[src/rtl/noc_pkg.sv]
// Shared NoC router definitions: output direction one-hots, source indices, arbiter FSM states.
// Pure declarations, no timing.
// No flow control of its own.
package noc_pkg;

    localparam int IDX_W = 3;

    // Output direction one-hot codes (selects which port an arbiter instance drives)
    localparam logic [4:0] DIR_L  = 5'b10000;
    localparam logic [4:0] DIR_R  = 5'b01000;
    localparam logic [4:0] DIR_U  = 5'b00100;
    localparam logic [4:0] DIR_D  = 5'b00010;
    localparam logic [4:0] DIR_PE = 5'b00001;

    // Source indices into req_in / buf_clear
    localparam logic [IDX_W-1:0] IDX_L  = 3'd0;
    localparam logic [IDX_W-1:0] IDX_R  = 3'd1;
    localparam logic [IDX_W-1:0] IDX_U  = 3'd2;
    localparam logic [IDX_W-1:0] IDX_D  = 3'd3;
    localparam logic [IDX_W-1:0] IDX_PE = 3'd4;

    typedef enum logic {
        ST_EMPTY = 1'b0,
        ST_FULL  = 1'b1
    } state_t;

    // Round-robin pointer advance: one past the winner, PE wraps back to L
    function automatic logic [IDX_W-1:0] next_ptr(input logic [IDX_W-1:0] idx);
        return (idx == IDX_PE) ? IDX_L : idx + 3'd1;
    endfunction

endpackage

[src/rtl/rr_arbiter.sv]
// Round-robin pick among NUM_IN requests, search starting at ptr and wrapping.
// Purely combinational, zero latency.
// No backpressure; caller decides whether the grant is used.
module rr_arbiter
    import noc_pkg::*;
#(
    parameter int NUM_IN = 5
) (
    input  logic [NUM_IN-1:0] req,
    input  logic [IDX_W-1:0]  ptr,
    output logic [NUM_IN-1:0] gnt_oh,
    output logic [IDX_W-1:0]  gnt_idx,
    output logic              gnt_vld
);

    logic [IDX_W-1:0] pos;

    // Walk from the farthest offset back to ptr so the closest requester wins last
    always_comb begin
        gnt_oh  = '0;
        gnt_idx = '0;
        gnt_vld = 1'b0;
        pos     = '0;
        for (int k = NUM_IN - 1; k >= 0; k--) begin
            pos = IDX_W'((int'(ptr) + k) % NUM_IN);
            if (req[pos]) begin
                gnt_vld     = 1'b1;
                gnt_oh      = '0;
                gnt_oh[pos] = 1'b1;
                gnt_idx     = pos;
            end
        end
    end

endmodule

[src/rtl/output_arbiter.sv]
// One-flit output buffer fed by a round-robin choice among the five router inputs.
// Latency: request seen while empty -> so and buf_clear high the following cycle.
// Backpressure: ro=0 while full freezes datao, so and ptr; refills on the same edge it drains.
module output_arbiter
    import noc_pkg::*;
#(
    parameter int         DATA_WIDTH = 64,
    parameter logic [4:0] DIRECTION  = DIR_PE,
    parameter int         NUM_IN     = 5
) (
    input  logic                  clk,
    input  logic                  rst,
    input  logic [NUM_IN-1:0]     req_in,
    input  logic [DATA_WIDTH-1:0] data_inL,
    input  logic [DATA_WIDTH-1:0] data_inR,
    input  logic [DATA_WIDTH-1:0] data_inU,
    input  logic [DATA_WIDTH-1:0] data_inD,
    input  logic [DATA_WIDTH-1:0] data_inPE,
    input  logic                  ro,
    output logic                  so,
    output logic [DATA_WIDTH-1:0] datao,
    output logic [NUM_IN-1:0]     buf_clear,
    output logic [IDX_W-1:0]      grant_idx
);

    generate
        if (!(DIRECTION == DIR_L || DIRECTION == DIR_R || DIRECTION == DIR_U ||
              DIRECTION == DIR_D || DIRECTION == DIR_PE) || NUM_IN != 5) begin : g_bad_cfg
            $error("output_arbiter: DIRECTION must be a single port one-hot and NUM_IN must be 5");
        end
    endgenerate

    state_t                state, state_nxt;
    logic [NUM_IN-1:0]     elig;
    logic [NUM_IN-1:0]     gnt_oh;
    logic [IDX_W-1:0]      gnt_idx;
    logic [IDX_W-1:0]      ptr;
    logic                  gnt_vld;
    logic                  accept;
    logic                  do_grant;
    logic [DATA_WIDTH-1:0] sel_dat;

    // A source still being cleared may show its old request for one more cycle
    assign elig     = req_in & ~buf_clear;
    assign accept   = (state == ST_EMPTY) || ro;
    assign do_grant = accept && gnt_vld;
    assign so       = (state == ST_FULL);

    rr_arbiter #(.NUM_IN(NUM_IN)) u_rr_arbiter (
        .req     (elig),
        .ptr     (ptr),
        .gnt_oh  (gnt_oh),
        .gnt_idx (gnt_idx),
        .gnt_vld (gnt_vld)
    );

    always_comb begin
        state_nxt = state;
        if (do_grant) begin
            state_nxt = ST_FULL;
        end else if (state == ST_FULL && ro) begin
            state_nxt = ST_EMPTY;
        end
    end

    always_comb begin
        sel_dat = '0;
        case (gnt_idx)
            IDX_L:   sel_dat = data_inL;
            IDX_R:   sel_dat = data_inR;
            IDX_U:   sel_dat = data_inU;
            IDX_D:   sel_dat = data_inD;
            IDX_PE:  sel_dat = data_inPE;
            default: sel_dat = '0;
        endcase
    end

    always_ff @(posedge clk or negedge rst) begin
        if (!rst) begin
            state <= ST_EMPTY;
        end else begin
            state <= state_nxt;
        end
    end

    always_ff @(posedge clk or negedge rst) begin
        if (!rst) begin
            datao     <= '0;
            buf_clear <= '0;
            ptr       <= IDX_L;
            grant_idx <= IDX_L;
        end else begin
            buf_clear <= '0;
            if (do_grant) begin
                datao     <= sel_dat;
                buf_clear <= gnt_oh;
                ptr       <= next_ptr(gnt_idx);
                grant_idx <= gnt_idx;
            end
        end
    end

endmodule

[config.mk]
export PLATFORM = asap7
export DESIGN_NAME = output_arbiter
export DESIGN_NICKNAME = d
export VERILOG_FILES = /design/src/rtl/noc_pkg.sv /design/src/rtl/rr_arbiter.sv /design/src/rtl/output_arbiter.sv
export SDC_FILE = /design/constraint.sdc
export NUM_CORES = 1
export LEC_CHECK = 0
export ABC_AREA = 1
export BUFFER_PORTS_ARGS = -buffer_cell BUFx2_ASAP7_75t_R
export CAP_MARGIN = 10
export CORE_ASPECT_RATIO = 2
export CORE_MARGIN = 1
export CORE_UTILIZATION = 36
export CORNER = BC
export CTS_CLUSTER_SIZE = 14
export DETAILED_ROUTE_END_ITERATION = 12
export HOLD_SLACK_MARGIN = 3.0
export MAX_ROUTING_LAYER = M5
export PLACE_DENSITY = 0.6
export SLEW_MARGIN = 20
export SYNTH_ARGS = -nofsm -noshare
export SYNTH_HDL_FRONTEND = slang
export SYNTH_SLANG_ARGS = --single-unit
[constraint.sdc]
# times in ps, capacitances in fF
create_clock -name clk -period 415 [get_ports clk]
set_clock_uncertainty 10 [all_clocks]
set_input_delay 83 -clock clk [delete_from_list [all_inputs] [get_ports clk]]
set_output_delay 83 -clock clk [all_outputs]
set_load 2 [all_outputs]
After elaboration in Yosys (flattened, before gate mapping)

Cells that the tools add are included.

Flip-flop bits (word level): 76
Bits of input ports: 328
Output and inout port bits: 73
Logic and storage cells: 82

Add/subtract/negate cells: 5
Div/mod/pow operators: 5
Order comparisons: 10
Equal/unequal tests: 4
Multiplexer cells: 40
Bitwise gates (word level): 3
Reduce and logical (&&, ||, !) cells: 10

Operators with widths:

| kind                                                                                 | number |
|---|---|
| 64-bit case mux with 5 select lines                                                  | 1 |
| 32-bit by 4-bit remainder unit with 32-bit output (second input constant)            | 4 |
| 4-bit by 4-bit remainder unit with 32-bit output (second input constant)             | 1 |
| 5-bit 2-to-1 mux                                                                     | 6 |
| 3-bit by 4-bit less-than comparator with 1-bit output (second input constant)        | 5 |
| 3-bit 2-to-1 mux                                                                     | 6 |
| 1-bit 2-to-1 mux                                                                     | 17 |
| 1-bit binary-select mux with 3-bit select                                            | 5 |
| 1-bit demux with 3-bit select                                                        | 5 |
| 3-bit by 1-bit greater-or-equal comparator with 1-bit output (second input constant) | 5 |
| 3-bit by 2-bit adder with 4-bit output (second input constant)                       | 2 |
| 1-bit logical AND                                                                    | 7 |
| 3-bit by 2-bit equality test with 1-bit output (second input constant)               | 2 |
| 5-bit bitwise AND                                                                    | 1 |
| 5-bit NOT                                                                            | 1 |
| 3-bit by 1-bit adder with 4-bit output (second input constant)                       | 1 |
| 3-bit by 3-bit adder with 4-bit output (second input constant)                       | 1 |
| 3-bit by 1-bit adder with 3-bit output (second input constant)                       | 1 |
| 3-bit by 1-bit equality test with 1-bit output (second input constant)               | 1 |
| 3-bit equality test (second input constant)                                          | 1 |
| 3-bit zero test                                                                      | 1 |
| 2-bit nonzero test                                                                   | 1 |
| 1-bit logical OR                                                                     | 1 |
| 1-bit NOT                                                                            | 1 |

Logic depth before layout (Yosys ltp)

Gate-level depths: netlist of run 1.

Word-level depth: 12
Gate-level depth with buffers: 18
Gate-level depth less buffers: 15

Cells and area by module

From an unflattened synthesis of run 1, not the netlist that was laid out.

Cell total of the unflattened synthesis: 1120
Area, all modules: 133.072 um2

Modules (own cells, without submodules):

| module         | instances | cells each | area each (um2) | sequential area each (um2) |
|---|---|---|---|---|
| output_arbiter | 1         | 965        | 117.675         | 28.810 |
| rr_arbiter     | 1         | 155        | 15.396          | 0.000 |

Worst setup path after synthesis of run 1

No wires, ideal clock.

Path type: input to register
From: input req_in[2]
To: register datao[0]
Setup time: 15.0 ps
Data arrival time: 316.1 ps
Required time: 390.0 ps
Slack: 73.8 ps
Cell stages on the path: 15
Path buffers: 1
Cell sequence: AND2x2 -> INVx1 -> OAI21x1 -> AOI21x1 -> OAI21x1 -> NAND2x2 -> INVx5 -> AO21x1 -> AOI21x1 -> OAI21x1 -> NAND2x2 -> NOR2x2 -> BUFx12f -> NAND2x2 -> AOI21x1

Word-level cells in the longest chain between the ends: 10
Elaborated cells on any way between the ends: 28
Those cells by class: 4 x eq/ne; 21 x mux; 1 x bitwise; 2 x reduce/logical

RTL lines:

| item                                              | line                 | RTL |
|---|---|---|
| from (decl)                                       | output_arbiter.sv:13 | `input logic [NUM_IN-1:0] req_in,` |
| 5-bit bitwise AND (*)                             | output_arbiter.sv:44 | `assign elig = req_in & ~buf_clear;` |
| 1-bit binary-select mux with 3-bit select         | rr_arbiter.sv:26     | `if (req[pos]) begin` |
| 1-bit 2-to-1 mux (not written as such)            | rr_arbiter.sv:26     |  |
| 3-bit 2-to-1 mux (5 in series)                    | rr_arbiter.sv:26     |  |
| 3-bit equality test, or another cell as far along | output_arbiter.sv:68 | `case (gnt_idx)` |
| 64-bit case mux with 5 select lines               | output_arbiter.sv:68 |  |
| to (signal assigned)                              | output_arbiter.sv:95 | `datao <= sel_dat;` |
| to (decl)                                         | output_arbiter.sv:21 | `output logic [DATA_WIDTH-1:0] datao,` |

Every way passes the cells marked *; elsewhere a longest branch is shown, timed or not. The select of a mux whose other input is x is not followed.
A chain may end at the register's enable or synchronous reset.

Worst setup path in the final report of run 1

From: register ptr[2]
To: register datao[35]

Word-level cells in the longest chain between the ends: 11
Elaborated cells on any way between the ends: 36
Those cells by class: 4 x add/sub; 5 x div; 4 x eq/ne; 21 x mux; 2 x reduce/logical

RTL lines:

| item                                              | line                 | RTL |
|---|---|---|
| from (decl)                                       | output_arbiter.sv:37 | `logic [IDX_W-1:0] ptr;` |
| from (signal assigned)                            | output_arbiter.sv:97 | `ptr <= next_ptr(gnt_idx);` |
| 3-bit by 3-bit adder with 4-bit output            | rr_arbiter.sv:25     | `pos = IDX_W'((int'(ptr) + k) % NUM_IN);` |
| 32-bit by 4-bit remainder unit with 32-bit output | rr_arbiter.sv:25     |  |
| 1-bit binary-select mux with 3-bit select         | rr_arbiter.sv:26     |  |
| 1-bit 2-to-1 mux (not written as such)            | rr_arbiter.sv:26     |  |
| 3-bit 2-to-1 mux (5 in series)                    | rr_arbiter.sv:26     |  |
| 3-bit equality test, or another cell as far along | output_arbiter.sv:68 |  |
| 64-bit case mux with 5 select lines               | output_arbiter.sv:68 |  |

Parallel ways exist; a longest one is shown, timed or not. The select of a mux whose other input is x is not followed.

==> results.py, run 1 <==
metrics = {
    "flow_run": {
        "max-cap-violations": 0,
    },
    "critical_path": {
        "r2r_slack_ps": 9,
        "end_kind": "flop",
        "rr_endpoint": "datao[35]",
        "crit_end": "datao[35]",
        "cp_data_required_time_ps": 434,
        "crit_path_max_fanout": 50,
        "startpoint_type": "flop",
        "cp.arrival_ps": 425,
        "rr_worst_depth": 14,
        "path_class": "reg2reg",
        "setup.worst_path.start": "ptr[2]",
        "rr_startpoint": "ptr[2]",
    },
    "synth": {
        "synthFlopType": "DFFASRHQNx1",
        "netlist_area_sq_um": 124,
        "ys_seq_area_frac": 0.232,
        "async_reset_ff_frac": 1.00,
        "synth_cell_types": 33,
        "synth_warnings": 1,
        "synth_area_leaders": "DFFASRHQNx1 (23%), AOI21x1 (14%), NOR3x1 (13%)",
        "syn_avg_cell_area_sq_um": 0.123,
        "yosys.area.top_type": "DFFASRHQNx1",
        "yosysMostFrequentCell": "NAND2x1",
        "synth_seq_cells": 76,
        "synth_top_area_frac": 0.232,
        "ys_top_cells_by_count": "NAND2x1 (154), AOI21x1 (147), AND2x2 (140)",
        "syn_inst": 1009,
    },
    "timing": {
        "relSlewSlack": 0.477,
        "hold_viol_final": 0,
        "post-route-period-util": 0.978,
        "max_freq_mhz": 2460,
        "finalWorstSetupSlack_ps": 9.17,
        "report.final.slew_viol_count": 0,
        "rsz0062_at_grt": "false",
        "tightestPinTransition_ps": 167,
        "finalSetupViolCount": 0,
        "setup_tns_ps": 0,
        "fin_crit_ps": 406,
    },
    "die": {
        "num_rows": 96,
        "dieWidth_microns": 15.1,
        "initial_core_util": 0.366,
        "ioPinCount": 401,
        "die-area_sq_um": 427,
        "core_area_sq_um": 339,
        "die_h_microns": 28.2,
    },
    "final_layout": {
        "num_antenna_cells": 0,
        "multiInputGateArea_sq_um": 82.1,
        "fillers": 1924,
        "nets": 1795,
        "register_area_sq_um": 28.8,
        "final_layout_size_suffix_gt1_frac": 0.458,
        "area_delta_synth_final_pct": 31.8,
    },
    "placement": {
        "hpwlAfterDp_microns": 3080,
        "dp_slack_ps": 28.3,
        "gp_congestion": 0.632,
        "io_buffer_count": 400,
    },
    "drt": {
        "wl_per_cell_microns": 2.26,
        "ant_nets": 0,
        "vias": 9994,
        "drt_iter0_drc": 94,
        "route.detailed.drc": 0,
        "viasPerCell": 6.01,
        "dr.pass1.iters": 4,
        "wl_microns": 3770,
    },
    "clocking": {
        "post-cts-setup-buffer-count": 0,
        "numCtsBuffers": 9,
        "clock-sinks": 76,
        "cts-htree-levels": 3,
        "clk_pin_slew_worst_paths_ps": 14,
        "clk_latency_ps": 44,
        "cts_root_buf": "BUFx8",
        "cts_tree": "built",
        "cts-resized-gates": 0,
        "hold_buffers": 0,
        "cts.path.max_buffers": 2,
    },
    "global_routing": {
        "grt_max_degree": 66,
        "grtUsageTotal": 0.141,
        "grtUsagem3": 0.234,
        "top_usage_layer": "M3",
        "overflow": 0,
        "grt.m2_usage": 0.193,
        "grt_pass1_wl_microns": 5650,
        "use_m4": 0.0506,
        "grt_pass1_vias": 10200,
    },
    "worst_hold_path": {
        "min_path_cells": 2,
        "hp-class": "reg2reg",
    },
    "status": {
        "status": "complete, no violations",
    },
}
-- critical path, stage by stage, from the launching register on --
cell         delay [ps]
DFFASRHQNx1          49
BUFx6f               19
XNOR2x2              38
NOR2x1               17
INVx1                15
AO21x1               24
NAND2x1              16
NOR2x2               24
INVx4                13
AO21x1               15
AOI21x1              14
BUFx24               31
NOR3x1               25
NOR3x1               19
AOI21x1              11
-- area by class of cell --
class                           count  area share
Multi-Input combinational cell    726       0.502
Timing Repair Buffer              429       0.208
Sequential cell                    76       0.176
Inverter                          149      0.0426
Tap cell                          192      0.0343
Tie cell                           76      0.0203
Clock buffer                       12      0.0136
Clock inverter                      4     0.00330
-- cells by family after synthesis --
| logic type | Yosys count | synth area share |
|---|---|---|
| and+or+nand+nor | 524 | 0.473 |
| DFF | 76 | 0.232 |
| AOI/OAI and AO/OA | 198 | 0.183 |
| xor gates and xnor gates | 4 | 0.00517 |
| other | 1 | 0.000353 |
| buffers and inverters | 206 | 0.106 |
-- flip-flops by register name, summed over array words and instances, names as in the netlist --
register and count:
datao 64, buf_clear 5, grant_idx 3, ptr 3, so 1
-- metal layers --
| layer | wire length (microns) | vias up |
|---|---|---|
| M7 | 0 | - |
| M6 | 0 | 0 |
| M5 | 277 | 0 |
| M4 | 386 | 204 |
| M3 | 1920 | 598 |
| M2 | 1180 | 5198 |
| M1 | - | 3994 |
-- metrics by stage --
stage	hold WS, ps	utilization	area, sq um	std cells
2_1_floorplan	37.5	-	127	1084
3_3_place_gp	37.9	0.473	160	1645
3_5_place_dp	37.9	0.473	160	1645
4_1_cts	38.2	0.482	163	1661
5_1_grt	39.4	0.482	163	1664
6_report	37.9	0.482	163	1664
-- cells in the final DEF, fill, tap and decap left out, types with 2 or more instances in the layout --
cell           n
NAND2x2       63
INVx2          3
BUFx2        400
NOR2x2         6
NOR3x1       101
AND3x1         4
TIEHIx1       76
BUFx12         2
NOR2x1        34
BUFx24         4
INVx5          2
OAI21x1       27
OA21x2         4
BUFx3         11
AO21x1        16
DFFASRHQNx1   76
AOI21x1      147
NAND2x1      154
NAND3x1       20
INVx1        139
AND2x2       140
XNOR2x2        2
INVx3          6
BUFx6f        14
XOR2x2         2
BUFx8         10
-- how the worst min path moves through the flow --
stage / slack, ps / startpoint / end
finish: 38 / grant_idx[2] / grant_idx[2]
global route: 39 / grant_idx[0] / grant_idx[0]
CTS: 38 / grant_idx[2] / grant_idx[2]
detailed placement: 38 / grant_idx[2] / grant_idx[2]
global placement: 38 / grant_idx[2] / grant_idx[2]
floorplan: 38 / datao[48] / datao[48]
Power of run 1 is not shown: default switching activity piles up to over one toggle a cycle in this logic, so the estimate is an artifact.
==> run 2: changes to the inputs <==
Settings changed: MAX_ROUTING_LAYER M5 to unset, SETUP_SLACK_MARGIN set to 50.0.
==> results.py, run 2 (same netlist as run 1, synthesis figures left out) <==
metrics = {
    "drt": {
        "drt_iter0_drc": 77,
        "viasPerCell": 6.02,
        "ant_nets": 0,
        "route.m4.wl_microns": 463,
        "wl_m3_microns": 1960,
        "wl_per_cell_microns": 2.30,
        "vias": 10200,
        "wirelength_m2_microns": 1160,
        "wl_microns": 3900,
        "route.detailed.drc": 0,
        "dr.pass1.iters": 4,
    },
    "timing": {
        "fin_crit_ps": 366,
        "max_freq_mhz": 2730,
        "report.final.slew_viol_count": 0,
        "finalSetupViolCount": 0,
        "post-route-period-util": 0.882,
        "rsz0062_at_grt": "true",
        "tightestPinTransition_ps": 131,
        "hold_viol_final": 0,
        "relSlewSlack": 0.590,
        "setup_tns_ps": 0,
        "finalWorstSetupSlack_ps": 48.8,
    },
    "final_layout": {
        "num_antenna_cells": 0,
        "mostFrequentLayoutCells": "BUFx2 (401), NAND2x1 (147), AOI21x1 (147)",
        "final_area_sq_um": 169,
        "top_regs": "datao x64, buf_clear x5",
        "largest_register_ffs": 64,
        "nets": 1827,
        "layout_commonest_cell": "BUFx2",
        "final_layout_size_suffix_gt1_frac": 0.478,
        "largest_register": "datao",
        "area_delta_synth_final_pct": 36.2,
        "fillers": 1909,
    },
    "placement": {
        "hpwlAfterDp_microns": 3100,
        "io_buffer_count": 400,
        "dp_slack_ps": 33.1,
        "gp_congestion": 0.568,
        "place_area_sq_um": 160,
    },
    "critical_path": {
        "r2r_slack_ps": 49,
        "crit_path_max_fanout": 26,
        "cpMaxStageDelayCell": "DFFASRHQNx1",
        "cp_data_required_time_ps": 442,
        "path_cells": "BUFx3 -> NAND2x2 -> NAND2x2 -> INVx2 -> AOI21x1 -> NAND2x1 -> AOI21x1 -> BUFx6f -> NAND2x1 -> OAI21x1 -> AOI21x1 -> OAI21x1 -> NAND2x2 -> NOR2x2 -> BUFx24 -> NAND2x2 -> AOI21x1",
        "path_class": "reg2reg",
        "cpPeakStageDelay_ps": 53,
        "end_kind": "flop",
        "cp.arrival_ps": 393,
        "startpoint_type": "flop",
    },
    "clocking": {
        "clk_pin_slew_worst_paths_ps": 13,
        "clk_latency_ps": 42,
        "numCtsBuffers": 9,
        "cts-htree-levels": 3,
        "clock-sinks": 76,
        "cts_tree": "built",
        "cts_root_buf": "BUFx8",
        "cts.path.max_buffers": 2,
    },
    "global_routing": {
        "grt_pass1_vias": 10200,
        "grtUsageTotal": 0.110,
        "overflow": 0,
        "grt_pass1_wl_microns": 5710,
        "grt_max_degree": 66,
    },
    "worst_hold_path": {
        "hp-class": "reg2reg",
    },
    "die": {
        "die_h_microns": 28.2,
        "core_area_sq_um": 339,
        "ioPinCount": 401,
        "initial_core_util": 0.366,
        "die-area_sq_um": 427,
        "dieWidth_microns": 15.1,
        "num_rows": 96,
    },
    "status": {
        "status": "complete, no violations",
    },
    "flow_run": {
        "max-cap-violations": 0,
    },
}
-- run 2: changes by cell type in the layout (fill, tap and decap cells not counted), sizes merged --
cell and change:
BUF +33, CKINVDC -1, INV -1
-- run 2: layout make-up --
cell class / count / area (sq um) / share of cell area
clock buffers: 13 / 2.29 / 0.0136
clock inverters: 2 / 0.175 / 0.00104
inverters: 149 / 7.00 / 0.0414
multi-input cells: 726 / 83.6 / 0.495
flip-flops and latches: 76 / 28.8 / 0.171
well taps: 192 / 5.60 / 0.0332
tie cells: 76 / 3.32 / 0.0197
repair buffers: 461 / 38.0 / 0.225
-- run 2: layer usage --
metal,global-route usage,share of wire
M2,0.184,0.30
M3,0.232,0.50
M4,0.0587,0.12
M5,0.0611,0.082
M6,0,0
M7,0,0
-- run 2: final timing paths --
| path | start | to | cells past startpoint |
|---|---|---|---|
| max in group asynchronous | rst | ptr[1] | 2 |
| worst max-delay path | ptr[2] | datao[3] | 17 |
| worst max register to register | ptr[2] | datao[3] | 17 |
| worst min register to register | grant_idx[2] | grant_idx[2] | 2 |
| worst min-delay path | grant_idx[2] | grant_idx[2] | 2 |
| min in group asynchronous | rst | datao[19] | 1 |
-- run 2: worst max-delay path: cells and delay by family, from the launching register on --
kind                   cells  cell delay (ps)
AND/OR/NAND/NOR            7              104
buffers and inverters      4               86
AO/OA/AOI/OAI              6               79
flip-flops                 1               53
-- run 2: timing repair --
action,in CTS,in global routing
resized for setup,3,32
setup endpoints to repair,68,65
gates cloned,0,4
hold buffers,0,0
pin swaps,5,22
setup buffers,9,21
-- run 2: stage by stage --
step,utilization,hold slack [ps],cells
after floorplan,-,37.5,1084
after global placement,0.473,37.9,1646
after detailed placement,0.473,38.2,1646
after CTS,0.484,38.7,1670
after global routing,0.499,40.0,1695
final,0.499,38.6,1695
Power of run 2 is left out for the same reason.
==> run 3: changes to the inputs <==
Settings changed: CORE_ASPECT_RATIO 2 to 1.1.
==> results.py, run 3 (same netlist as run 1, synthesis figures left out) <==
metrics = {
    "global_routing": {
        "grt_max_degree": 66,
        "grt_pass1_wl_microns": 5440,
        "grtUsageTotal": 0.103,
        "grt_pass1_vias": 10100,
        "overflow": 0,
    },
    "die": {
        "num_rows": 71,
        "dieWidth_microns": 19.7,
        "initial_core_util": 0.366,
        "die_h_microns": 21.5,
        "die-area_sq_um": 423,
        "core_area_sq_um": 339,
        "ioPinCount": 401,
    },
    "final_layout": {
        "mostFrequentLayoutCells": "BUFx2 (401), NAND2x1 (149), AOI21x1 (147)",
        "multiInputGateArea_sq_um": 83.5,
        "fin_util": 0.502,
        "top_regs": "datao x64, buf_clear x5",
        "fillers": 1903,
        "num_antenna_cells": 0,
        "layout_commonest_cell": "BUFx2",
        "largest_register_ffs": 64,
        "largest_register": "datao",
        "final_layout_size_suffix_gt1_frac": 0.494,
        "register_area_sq_um": 28.8,
        "nets": 1866,
        "area_delta_synth_final_pct": 37.1,
    },
    "drt": {
        "vias": 10500,
        "route.m4.wl_microns": 494,
        "viasPerCell": 6.26,
        "route.detailed.drc": 0,
        "drt_iter0_drc": 148,
        "dr.pass1.iters": 4,
        "wl_microns": 3880,
        "wirelength_m2_microns": 1350,
        "wl_per_cell_microns": 2.30,
        "ant_nets": 0,
        "wl_m3_microns": 1750,
    },
    "critical_path": {
        "cp_data_required_time_ps": 450,
        "cp.arrival_ps": 440,
        "rr_endpoint": "datao[49]",
        "crit_path_max_fanout": 33,
        "rr_worst_depth": 14,
        "path_class": "reg2reg",
        "startpoint_type": "flop",
        "end_kind": "flop",
        "rr_startpoint": "ptr[0]",
        "r2r_slack_ps": 10,
    },
    "placement": {
        "gp_congestion": 0.607,
        "hpwlAfterDp_microns": 2940,
        "io_buffer_count": 400,
    },
    "clocking": {
        "cts_root_buf": "BUFx4",
        "hold_buffers": 0,
        "clock-sinks": 76,
        "cts-htree-levels": 3,
        "clk_latency_ps": 49,
        "numCtsBuffers": 9,
        "cts.path.max_buffers": 2,
        "cts_tree": "built",
        "clk_pin_slew_worst_paths_ps": 22,
    },
    "flow_run": {
        "max-cap-violations": 0,
    },
    "worst_hold_path": {
        "min_from": "data_inL[5]",
        "hp-class": "in2reg",
        "min_path_cells": 3,
        "min_to": "datao[5]",
    },
    "timing": {
        "relSlewSlack": 0.254,
        "finalSetupViolCount": 0,
        "hold_viol_final": 0,
        "fin_crit_ps": 405,
        "max_freq_mhz": 2470,
        "post-route-period-util": 0.977,
        "rsz0062_at_grt": "false",
        "tightestPinTransition_ps": 239,
        "report.final.slew_viol_count": 0,
        "setup_tns_ps": 0,
    },
    "status": {
        "status": "complete, no violations",
    },
}
[run 3: cell count changes in the layout (fill, tap and decap cells not counted), moves of 5 or more]
cell	previous run	this run
AND2x2	128	140
AND2x4	12	0
BUFx3	33	68
BUFx4	1	10
BUFx8	10	5
NOR3x1	98	93
NOR3x2	3	8
[run 3: worst max path at each step]
stage / startpoint / depth (start not counted) / to / slack (ps)
after floorplan: req_in[2] / 15 / datao[0] / 74
after global placement: ptr[0] / 13 / datao[41] / 29
after detailed placement: ptr[0] / 13 / datao[41] / 30
after CTS: ptr[2] / 15 / datao[25] / 51
after global routing: ptr[0] / 14 / datao[48] / 11
final: ptr[0] / 14 / datao[49] / 10
[run 3: layer usage]
| layer | track usage | part of all wire |
|---|---|---|
| M6 | 0 | 0 |
| M7 | 0 | 0 |
| M5 | 0.0479 | 0.074 |
| M3 | 0.195 | 0.45 |
| M4 | 0.0580 | 0.13 |
| M2 | 0.206 | 0.35 |
[run 3: area by class of cell]
class                   instances  area share
clock buffers                  12     0.00823
multi-input cells             726       0.491
inverters                     149      0.0412
flip-flops and latches         76       0.169
tie cells                      76      0.0195
well taps                     142      0.0243
repair buffers                500       0.244
clock inverters                 4     0.00214
[run 3: worst max-delay path, stage by stage (launching register included)]
cell and delay [ps]:
DFFASRHQNx1 44, BUFx6f 18, XNOR2x2 35, NOR2x1 17, INVx2 11, AO21x1 23, NAND2x1 17, NOR2x2 17
BUFx3 20, BUFx3 15, NOR2x2 11, BUFx6f 20, NOR3x2 39, NOR3x1 16, AOI21x1 8
[run 3: through the flow]
step	setup slack, ps	std cells	cell area (sq um)	hold WS, ps
floorplan	73.8	1084	127	37.5
global placement	28.9	1601	159	38.0
detailed placement	29.7	1601	159	38.5
CTS	50.7	1627	162	33.4
global route	11.1	1685	170	32.6
finish	9.71	1685	170	35.4
[run 3: what timing repair did]
item                                    CTS  global route
gates resized for setup                   9            35
endpoints found under the setup margin   69            67
gates cloned                              0             8
setup buffers                            10            49
pin swaps                                 4            23
Power of run 3 is left out for the same reason.
